`config.mk`:
```
export PLATFORM = ihp-sg13g2
export DESIGN_NAME = mem_access_unit
export DESIGN_NICKNAME = d
export VERILOG_FILES = /design/src/rtl/mau_pkg.sv /design/src/rtl/mem_access_unit.sv
export SDC_FILE = /design/constraint.sdc
export NUM_CORES = 1
export LEC_CHECK = 0
export ABC_AREA = 1
export BUFFER_PORTS_ARGS = -buffer_cell sg13g2_buf_4
export CORE_MARGIN = 18
export CORE_UTILIZATION = 35
export DETAILED_ROUTE_END_ITERATION = 10
export GPL_ROUTABILITY_DRIVEN = 0
export SETUP_SLACK_MARGIN = 0.02
export SLEW_MARGIN = 20
export SYNTH_ARGS = -nofsm -noshare
export SYNTH_HDL_FRONTEND = slang
export SYNTH_SLANG_ARGS = --single-unit
```
`constraint.sdc`:
```
create_clock -name clk -period 1.5 [get_ports clk]
set_clock_uncertainty 0.2 [all_clocks]
set_input_delay 0.225 -clock clk [delete_from_list [all_inputs] [get_ports clk]]
set_output_delay 0.225 -clock clk [all_outputs]
set_load 0.03 [all_outputs]
```
`src/rtl/mau_pkg.sv`:
```
// Shared definitions for the memory access unit: op encodings, FSM states, default widths.
package mau_pkg;

  localparam int unsigned DefAddrW   = 32;
  localparam int unsigned DefDataW   = 32;
  localparam int unsigned DefMemDepth = 1024;

  localparam logic [1:0] OP_LOAD      = 2'b00;
  localparam logic [1:0] OP_STORE     = 2'b01;
  localparam logic [1:0] OP_LOAD_IND  = 2'b10;
  localparam logic [1:0] OP_STORE_IND = 2'b11;

  typedef enum logic [1:0] {
    StIdle,
    StPtr,
    StAccess,
    StResp
  } mau_state_e;

  // Bit 1 of the op selects indirection, bit 0 selects store.
  function automatic logic op_is_ind(logic [1:0] op);
    return op[1];
  endfunction

  function automatic logic op_is_store(logic [1:0] op);
    return op[0];
  endfunction

endpackage

```
`src/rtl/mem_access_unit.sv`:
```
// Load/store initiator on the data-memory port with LC-3 style indirect accesses and bounds check.
// Optional: define MAU_INDIRECT_EN to build the pointer phase; otherwise *_IND ops fault at once.
module mem_access_unit
  import mau_pkg::*;
#(
  parameter int unsigned ADDR_W    = DefAddrW,
  parameter int unsigned DATA_W    = DefDataW,
  parameter int unsigned MEM_DEPTH = DefMemDepth
) (
  input  logic              clk,
  input  logic              rst_n,
  input  logic              req_valid,
  output logic              req_ready,
  input  logic [1:0]        req_op,
  input  logic [ADDR_W-1:0] req_addr,
  input  logic [DATA_W-1:0] req_wdata,
  output logic              resp_valid,
  input  logic              resp_ready,
  output logic [DATA_W-1:0] resp_data,
  output logic              resp_fault,
  output logic              mem_read,
  output logic              mem_write,
  output logic [ADDR_W-1:0] mem_address,
  output logic [DATA_W-1:0] mem_write_data,
  input  logic [DATA_W-1:0] mem_read_data
);

  // One extra bit so MEM_DEPTH == 2**ADDR_W still compares correctly.
  localparam logic [ADDR_W:0] DepthExt = (ADDR_W + 1)'(MEM_DEPTH);

  function automatic logic in_range(logic [ADDR_W-1:0] a);
    return {1'b0, a} < DepthExt;
  endfunction

  mau_state_e        state_q, state_d;
  logic              store_q, store_d;
  logic [ADDR_W-1:0] addr_q, addr_d;
  logic [DATA_W-1:0] wdata_q, wdata_d;
  logic [DATA_W-1:0] rdata_q, rdata_d;
  logic              fault_q, fault_d;
  logic [ADDR_W-1:0] eff_addr;

`ifdef MAU_INDIRECT_EN
  logic              ind_q, ind_d;
  logic [ADDR_W-1:0] ptr_q, ptr_d;

  assign eff_addr = ind_q ? ptr_q : addr_q;
`else
  assign eff_addr = addr_q;
`endif

  assign req_ready  = rst_n && (state_q == StIdle);
  assign resp_valid = (state_q == StResp);
  assign resp_data  = rdata_q;
  assign resp_fault = fault_q;

  always_comb begin
    state_d        = state_q;
    store_d        = store_q;
    addr_d         = addr_q;
    wdata_d        = wdata_q;
    rdata_d        = rdata_q;
    fault_d        = fault_q;
`ifdef MAU_INDIRECT_EN
    ind_d          = ind_q;
    ptr_d          = ptr_q;
`endif
    mem_read       = 1'b0;
    mem_write      = 1'b0;
    mem_address    = '0;
    mem_write_data = '0;

    case (state_q)
      StIdle: begin
        if (req_valid) begin
          store_d = op_is_store(req_op);
          addr_d  = req_addr;
          wdata_d = req_wdata;
          rdata_d = '0;
          fault_d = 1'b0;
`ifdef MAU_INDIRECT_EN
          ind_d   = op_is_ind(req_op);
          state_d = op_is_ind(req_op) ? StPtr : StAccess;
`else
          if (op_is_ind(req_op)) begin
            fault_d = 1'b1;
            state_d = StResp;
          end else begin
            state_d = StAccess;
          end
`endif
        end
      end

`ifdef MAU_INDIRECT_EN
      StPtr: begin
        if (!in_range(addr_q)) begin
          fault_d = 1'b1;
          state_d = StResp;
        end else begin
          mem_read    = 1'b1;
          mem_address = addr_q;
          ptr_d       = ADDR_W'(mem_read_data);
          state_d     = StAccess;
        end
      end
`endif

      StAccess: begin
        state_d = StResp;
        if (!in_range(eff_addr)) begin
          fault_d = 1'b1;
        end else if (store_q) begin
          mem_write      = 1'b1;
          mem_address    = eff_addr;
          mem_write_data = wdata_q;
        end else begin
          mem_read    = 1'b1;
          mem_address = eff_addr;
          rdata_d     = mem_read_data;
        end
      end

      StResp: begin
        if (resp_ready) begin
          rdata_d = '0;
          fault_d = 1'b0;
          state_d = StIdle;
        end
      end

      default: state_d = StIdle;
    endcase
  end

  always_ff @(posedge clk or negedge rst_n) begin
    if (!rst_n) begin
      state_q <= StIdle;
      store_q <= 1'b0;
      addr_q  <= '0;
      wdata_q <= '0;
      rdata_q <= '0;
      fault_q <= 1'b0;
`ifdef MAU_INDIRECT_EN
      ind_q   <= 1'b0;
      ptr_q   <= '0;
`endif
    end else begin
      state_q <= state_d;
      store_q <= store_d;
      addr_q  <= addr_d;
      wdata_q <= wdata_d;
      rdata_q <= rdata_d;
      fault_q <= fault_d;
`ifdef MAU_INDIRECT_EN
      ind_q   <= ind_d;
      ptr_q   <= ptr_d;
`endif
    end
  end

endmodule
```
==> impl_metrics.json, run 1 <==
{
  "clock.fmax_ghz": 0.551,
  "synth.distinct_cells": 19,
  "leakage_nw": 659,
  "hold_slack_ns": 0.0393,
  "post_drt_wl_per_cell_um": 28.9,
  "cp_max_fo": 8,
  "synthDominantCellAreaShare_pct": 61.0,
  "cts_buffers": 17,
  "row_count": 39,
  "synthSimpleGateAreaFrac_pct": 18.7,
  "final_util_pct": 66.2,
  "intPower_mw": 8.33,
  "drt_iter0_markers": 167,
  "detail-route-antenna-nets": 0,
  "syn_to_final_growth_pct": 83.9,
  "startpoint_type": "flop",
  "drv_cap": 0,
  "ios": 203,
  "synth_area_leaders": "dfrbpq_1, mux2_1, nand2_1, nor2b_1, nand4_1",
  "p_sw_share_pct": 20.4,
  "synth_xor_xnor_area_share_pct": 0,
  "core_area_um2": 22300,
  "io_buffers": 180,
  "netlist_instances": 401,
  "nets": 876,
  "metal2_length_um": 12500,
  "grt_util_all_layers_pct": 8.69,
  "hold_class": "in -> reg",
  "fin_ws_ns": -0.316,
  "drt_wl_total_um": 22600,
  "whs_path_depth": 4,
  "die_area_um2": 35100,
  "grt_overflow": 0,
  "start_util_pct": 36.0,
  "via_per_inst": 5.14,
  "synth_compound_area_share_pct": 0.746,
  "syn-cell-area_um2": 8030,
  "violations": "fanout limit, setup timing",
  "critPathKind": "reg -> out",
  "drv_slew": 0,
  "finalSetupViolations": 44,
  "wl_metal4_um": 343,
  "cts-root-buf": "buf_8",
  "yosysSeqAreaShare_pct": 61.0,
  "max-clock-path-buffers": 2,
  "cts.clk_slew.worst_paths_ns": 0.03,
  "r2r_cells": 12,
  "avgSynthCellArea_um2": 20.0,
  "cp_data_required_time_ns": 1.07,
  "antenna_found_initial": 0,
  "yosys-top-cells-count": "dfrbpq_1, nand2_1, mux2_1",
  "status": "finished with violations",
  "yosys_warnings": 1,
  "route.detailed.drc": 0,
  "grt_pass1_vias": 4504,
  "worst_ep_arrival_time_ns": 1.39,
  "num_vias": 4028,
  "p_switching_mw": 2.14,
  "antenna_cells": 0,
  "clockPowerShare_pct": 23.1,
  "period_minus_slack_ns": 1.82,
  "hold_violations": 0,
  "synth_seq_cells": 100,
  "crit_path_end_kind": "output pin",
  "clk_latency_ns": 0.30,
  "ir_drop_v": 0.0292,
  "die_h_um": 187,
  "metal3_length_um": 9780,
  "drv_fanout": 1,
  "tns_ns": -11.69,
  "grt_max_degree": 17,
  "cts_sinks": 100,
  "cts_tree": "done",
  "finalCritPeriodShare_pct": 121,
  "worst_slew_pin_slew_ns": 0.250,
  "tap_cells": 0,
  "synth.most_common_cell": "dfrbpq_1",
  "rsz0062_at_grt": "true",
  "h-tree-depth": 4,
  "grt_pass1_wl_um": 34300,
  "synthMuxAreaShare_pct": 14.5,
  "first_pass_iters": 4,
  "seqPwrFrac_pct": 49.9,
  "drive_gt1_share_pct": 40.1,
  "hpwlAfterDp_um": 16500,
  "relSlewSlack_pct": 90.0,
  "power.density_nw_per_um2": 709,
  "die_w_um": 187,
  "synth_comb_area_leader": "simple AND/OR/NAND/NOR gates",
  "dominantRegCellSynth": "dfrbpq_1",
  "power_frac_comb_pct": 27.0,
  "synth_largest_area_cell": "dfrbpq_1"
}
==> worst max-delay path: stages, from the launching register on <==
cell      delay (ns)
dfrbpq_2        0.19
nor2_2          0.06
nand2_2         0.06
nor2_2          0.07
nand4_1         0.18
nor2_2          0.13
inv_4           0.07
buf_16          0.09
buf_16          0.08
nor2b_2         0.07
buf_8           0.10
==> metal layers <==
metal   global-route usage, %  share of wire (%)  vias up
Metal5                      0              0.066        -
Metal4                      0                1.5        2
Metal3                   13.3                 43       82
Metal2                   22.5                 55     1804
Metal1                      -                  -     2140
==> cells by family after synthesis <==
family | count (synthesis)
muxes | 64
other | 1
DFF | 100
buffers and inverters | 54
and+or+nand+nor | 176
AOI/OAI and AO/OA | 6
==> stage by stage <==
stage                     std cells  total power [mW]  instance area [um2]  setup WS [ns]
after floorplan                 422              6.66                 8330        -0.0169
after global placement          636              7.41                11300        -0.0214
after detailed placement        636              7.48                11300        -0.0973
after CTS                       780              10.4                14600         -0.300
after global routing            784              10.9                14800         -0.440
final                           784              10.5                14800         -0.316
==> power groups by stage <==
stage          clock, mW  combinational, mW  sequential [mW]
4_1_cts             2.47               2.74             5.20
3_3_place_gp           0               2.24             5.17
2_1_floorplan          0               1.55             5.11
6_report            2.42               2.83             5.22
5_1_grt             2.57               3.04             5.29
3_5_place_dp           0               2.28             5.20
==> layout make-up <==
type                       instances  area, um2
timing repair buffer             379       5870
sequential                       100       4920
fill                             970       7530
inverter                           8       49.0
clock inverter                    12       65.3
clock buffer                      17        749
tie                               22        160
multi-input combinational        246       2960
==> what timing repair did <==
item,in CTS,in global routing
resized for setup,99,30
setup buffers,19,13
setup endpoints to repair,72,76
hold buffers,98,0
endpoints found under the hold margin,99,0
pin swaps,20,15
==> placed cells by master, fill, tap and decap left out, types with 3 or more instances in the layout <==
master	instances
nor2_1	3
tielo	22
buf_1	63
buf_16	21
nor2b_2	42
buf_4	143
nand4_1	34
dfrbpq_2	9
o21ai_1	4
dlygate4sd3_1	98
nand2_1	66
mux2_1	64
inv_1	19
nor2b_1	3
buf_2	10
dfrbpq_1	91
nor2_2	15
buf_8	61
nand2_2	10
==> registers in the layout, summed over array words and instances (netlist names) <==
| name | cells |
|---|---|
| resp_data | 32 |
| store_q | 1 |
| state_q | 2 |
| wdata_q | 32 |
| addr_q | 32 |
| resp_fault | 1 |
==> final timing paths <==
| check | start | endpoint | slack [ns] |
|---|---|---|---|
| worst max-delay path | addr_q[23] | mem_write_data[10] | -0.32 |
| worst min-delay path | resp_ready | state_q[1] | 0.04 |
| worst max register to register | state_q[1] | resp_data[11] | 0.08 |
| worst min register to register | resp_data[3] | resp_data[3] | 0.09 |
| max in group asynchronous | rst_n | addr_q[28] | 0.68 |
| min in group asynchronous | rst_n | resp_data[1] | 0.10 |
Power figures use the tool's default switching activity.
==> run 2: changes to the inputs <==
==> constraint.sdc (replaced) <==
create_clock -name clk -period 1.5 [get_ports clk]
set_clock_uncertainty 0.2 [all_clocks]
set_input_delay 0.225 -clock clk [delete_from_list [all_inputs] [get_ports clk]]
set_output_delay 0.225 -clock clk [all_outputs]
set_load 0.1 [all_outputs]
==> run 2 against run 1 <==
Against the previous run:
- critical endpoint is now mem_write_data[11]
- via count grew 0.89%
- count of clock-buffer cells in the layout is the same
- first-iteration DRC count shrank 13%
- the run still ends with fanout limit, setup timing unresolved
==> impl_metrics.json, run 2 (same netlist as run 1, synthesis figures left out) <==
{
  "row_count": 39,
  "route.detailed.drc": 0,
  "crit_path_end_kind": "output pin",
  "cts.clk_slew.worst_paths_ns": 0.03,
  "detail-route-antenna-nets": 0,
  "nFillCells": 973,
  "status": "finished with violations",
  "post_dp_cell_area_um2": 11400,
  "drv_cap": 0,
  "syn_to_final_growth_pct": 84.0,
  "hold_class": "in -> async",
  "final_cell_mix": "buf_4, dlygate4sd3_1, dfrbpq_1",
  "area.sequential_um2": 4910,
  "via_per_inst": 5.09,
  "drv_slew": 0,
  "post_drt_wl_per_cell_um": 27.9,
  "grt_max_degree": 17,
  "cts_tree": "done",
  "drt_iter0_markers": 146,
  "h-tree-depth": 4,
  "cp_max_fo": 8,
  "worst_ep_arrival_time_ns": 1.41,
  "cts-root-buf": "buf_8",
  "wl_metal4_um": 265,
  "leakage_nw": 657,
  "start_util_pct": 36.0,
  "multi_input_area_um2": 2940,
  "core_area_um2": 22300,
  "hold_violations": 0,
  "cts_buffers": 17,
  "grt_overflow": 0,
  "drv_fanout": 1,
  "fin_ws_ns": -0.339,
  "power.density_nw_per_um2": 723,
  "cpMostUsedCell": "nor2b_2",
  "worst_slew_pin_slew_ns": 0.227,
  "relSlewSlack_pct": 91.0,
  "ir_drop_v": 0.0232,
  "timing.rr.start": "addr_q[28]",
  "metal3_length_um": 9520,
  "clk_latency_ns": 0.29,
  "layout_commonest_cell": "buf_4",
  "final_cell_area_um2": 14800,
  "max-clock-path-buffers": 2,
  "antenna_found_initial": 0,
  "grt_pass1_vias": 4553,
  "period_minus_slack_ns": 1.84,
  "cp-startpoint": "addr_q[19]",
  "cp_cell_sequence": "nor2_1 > nand2_1 > nor2b_2 > nand4_1 > nor2_2 > inv_8 > buf_1 > nor2b_2 > buf_8",
  "violations": "fanout limit, setup timing",
  "max_stage_delay_ns": 0.18,
  "cp_data_required_time_ns": 1.07,
  "rsz0062_at_grt": "true",
  "hpwlAfterDp_um": 16000,
  "hold_slack_ns": 0.0315,
  "clock.fmax_ghz": 0.544,
  "final_cells": 799,
  "tns_ns": -13.32,
  "io_buffers": 180,
  "grt_pass1_wl_um": 33500,
  "die_h_um": 187,
  "drive_gt1_share_pct": 37.3,
  "first_pass_iters": 4,
  "slowest_stage": "dfrbpq_2",
  "finalSetupViolations": 44,
  "antenna_cells": 0,
  "drt_wl_total_um": 22300,
  "dp.cells": 646,
  "ios": 203,
  "p_total_mw": 10.7,
  "tap_cells": 0,
  "finalCritPeriodShare_pct": 123,
  "metal2_length_um": 12500,
  "grt_util_all_layers_pct": 8.39,
  "cts_sinks": 100,
  "die_w_um": 187,
  "num_vias": 4064,
  "die_area_um2": 35100,
  "nets": 891,
  "startpoint_type": "flop",
  "critPathKind": "reg -> out"
}
==> run 2: power breakdown <==
part	switching, mW	internal [mW]
combinational	1.18	1.88
sequential	0.316	4.88
clock	0.799	1.62
total	2.30	8.38
==> run 2: repair_timing <==
item / 4_1_cts / 5_1_grt
endpoints found under the setup margin: 68 / 77
hold endpoints to repair: 99 / 0
pin swaps: 13 / 12
setup buffers: 18 / 10
hold buffers: 98 / 0
resized for setup: 72 / 31
==> run 2: worst max-delay path, delay by kind of cell (launching register included) <==
family                 cells  cell delay (ns)
and+or+nand+nor            6             0.62
DFF                        1             0.18
buffers and inverters      3             0.31
==> run 2: through the flow <==
| step | util, % | setup slack [ns] |
|---|---|---|
| after floorplan | - | -0.493 |
| after global placement | 50.9 | -0.0450 |
| after detailed placement | 50.9 | -0.0763 |
| after CTS | 65.2 | -0.294 |
| after global routing | 66.3 | -0.463 |
| final | 66.3 | -0.339 |
==> run 2: area by class of cell <==
class | count | area share [%]
multi-input combinational | 246 | 19.9
clock buffer | 17 | 5.07
inverter | 8 | 0.393
timing repair buffer | 394 | 39.9
clock inverter | 12 | 0.442
sequential | 100 | 33.2
tie | 22 | 1.08
==> run 2: path summary, 6_finish.rpt <==
check	endpoint	cells past startpoint	slack (ns)
min in group clk	state_q[1]	4	0.05
max in group asynchronous	addr_q[11]	3	0.62
worst min register to register	resp_data[29]	2	0.09
worst max-delay path	mem_write_data[11]	9	-0.34
worst min-delay path	resp_data[30]	2	0.03
worst max register to register	resp_data[16]	12	0.04
==> run 2: routing by layer <==
layer / vias to the layer above / global-route usage, % / share of wire (%)
Metal5: - / 0 / 0
Metal4: 0 / 0.163 / 1.2
Metal3: 46 / 12.9 / 43
Metal2: 1846 / 21.5 / 56
Metal1: 2172 / - / -
==> run 3: changes to the inputs <==
--- a/config.mk
+++ b/config.mk
@@ -11,6 +11,7 @@
 export CORE_UTILIZATION = 35
 export DETAILED_ROUTE_END_ITERATION = 10
 export GPL_ROUTABILITY_DRIVEN = 0
+export PLACE_DENSITY = 0.72
 export SETUP_SLACK_MARGIN = 0.02
 export SLEW_MARGIN = 20
 export SYNTH_ARGS = -nofsm -noshare
==> run 3 against run 2 <==
Against the previous run:
- largest power group unchanged
- count of clock-buffer cells in the layout is the same
- maximum frequency grew 2.9%
- sequential power is essentially flat
- register-to-register slack gained 0.05 ns
- the run still ends with fanout limit, setup timing unresolved
- first-iteration DRC count grew 46%
- worst hold slack gained 0.028 ns
- critical path depth is the same
- wire length grew 2.5%
==> impl_metrics.json, run 3 (same netlist as run 1, synthesis figures left out) <==
{
  "status": "finished with violations",
  "tap_cells": 0,
  "die_w_um": 187,
  "num_vias": 4084,
  "die_area_um2": 35100,
  "post_drt_wl_per_cell_um": 29.0,
  "cts.clk_slew.worst_paths_ns": 0.03,
  "startpoint_type": "flop",
  "violations": "fanout limit, setup timing",
  "nFillCells": 983,
  "cts_buffers": 17,
  "leakage_nw": 667,
  "via_per_inst": 5.18,
  "drt_wl_total_um": 22900,
  "first_pass_iters": 4,
  "grt_pass1_vias": 4444,
  "layout_commonest_cell": "buf_4",
  "final_cells": 788,
  "antenna_cells": 0,
  "h-tree-depth": 4,
  "crit_path_end_kind": "output pin",
  "cts_tree": "done",
  "drv_fanout": 1,
  "grt_pass1_wl_um": 34400,
  "core_area_um2": 22300,
  "worst_ep_arrival_time_ns": 1.36,
  "detail-route-antenna-nets": 0,
  "clk_latency_ns": 0.30,
  "start_util_pct": 36.0,
  "die_h_um": 187,
  "finalSetupViolations": 44,
  "wl_metal4_um": 547,
  "route.detailed.drc": 0,
  "io_buffers": 180,
  "cp_data_required_time_ns": 1.07,
  "cts_sinks": 100,
  "ios": 203,
  "critPathKind": "reg -> out",
  "drv_slew": 0,
  "clock.fmax_ghz": 0.560,
  "tns_ns": -11.36,
  "worst_slew_pin_slew_ns": 0.232,
  "cts-root-buf": "buf_8",
  "relSlewSlack_pct": 90.8,
  "antenna_found_initial": 0,
  "hold_violations": 0,
  "drive_gt1_share_pct": 38.1,
  "hold_class": "in -> reg",
  "drt_iter0_markers": 213,
  "cp_max_fo": 8,
  "grt_max_degree": 17,
  "max-clock-path-buffers": 2,
  "rsz0062_at_grt": "true",
  "hpwlAfterDp_um": 16400,
  "final_cell_mix": "buf_4, dlygate4sd3_1, dfrbpq_1",
  "dp_slack_ns": -0.119,
  "fin_ws_ns": -0.287,
  "nets": 880,
  "grt_overflow": 0,
  "metal2_length_um": 13000,
  "hold_slack_ns": 0.0599,
  "grt_util_all_layers_pct": 8.65,
  "row_count": 39,
  "metal3_length_um": 9260,
  "finalCritPeriodShare_pct": 119,
  "ir_drop_v": 0.0127,
  "area.sequential_um2": 4900,
  "period_minus_slack_ns": 1.79,
  "dp.cells": 649,
  "drv_cap": 0,
  "multi_input_area_um2": 2940,
  "syn_to_final_growth_pct": 81.3,
  "power.density_nw_per_um2": 725,
  "p_total_mw": 10.5
}
run 3: critical path, stage by stage (launching register included):
cell	delay [ns]
dfrbpq_1	0.19
nor2_1	0.08
nand2_2	0.08
nor2_2	0.07
nand4_1	0.15
nor2_2	0.12
inv_4	0.08
buf_8	0.11
nor2b_2	0.08
buf_8	0.12
run 3: final timing paths:
check	from	endpoint	slack [ns]	depth (start not counted)
hold / removal	resp_ready	state_q[1]	0.06	4
setup reg to reg	state_q[1]	resp_data[25]	0.09	7
setup / recovery	addr_q[30]	mem_write_data[18]	-0.29	9
hold reg to reg	resp_data[6]	resp_data[6]	0.09	2
max in group asynchronous	rst_n	resp_data[4]	0.29	5
min in group asynchronous	rst_n	wdata_q[18]	0.32	2
run 3: stage by stage:
stage,util (%),instance area (um2)
after floorplan,-,8370
after global placement,51.1,11400
after detailed placement,51.1,11400
after CTS,64.5,14400
after global routing,65.3,14600
final,65.3,14600
run 3: power breakdown:
group          switching (mW)  internal, mW  total, mW
logic                    1.16          1.75       2.91
clock network           0.811          1.62       2.43
registers               0.332          4.87       5.20
total                    2.30          8.24       10.5
run 3: final cells by class:
type | instances | share of cell area (%)
timing repair buffer | 383 | 39.1
sequential | 100 | 33.7
multi-input combinational | 246 | 20.2
clock inverter | 12 | 0.449
tie | 22 | 1.10
clock buffer | 17 | 5.15
inverter | 8 | 0.349
run 3: timing repair:
item                       CTS  global route
cloned                       0             0
hold endpoints to repair   102             0
gates resized for setup     61            30
setup endpoints to repair   53            73
setup buffers                7             8
hold buffers                99             0
pin swaps                    6            12
run 3: layer usage:
| layer | global-route usage (%) | share of wire (%) |
|---|---|---|
| Metal5 | 0 | 0.0044 |
| Metal4 | 0.0879 | 2.4 |
| Metal3 | 12.3 | 41 |
| Metal2 | 23.5 | 57 |
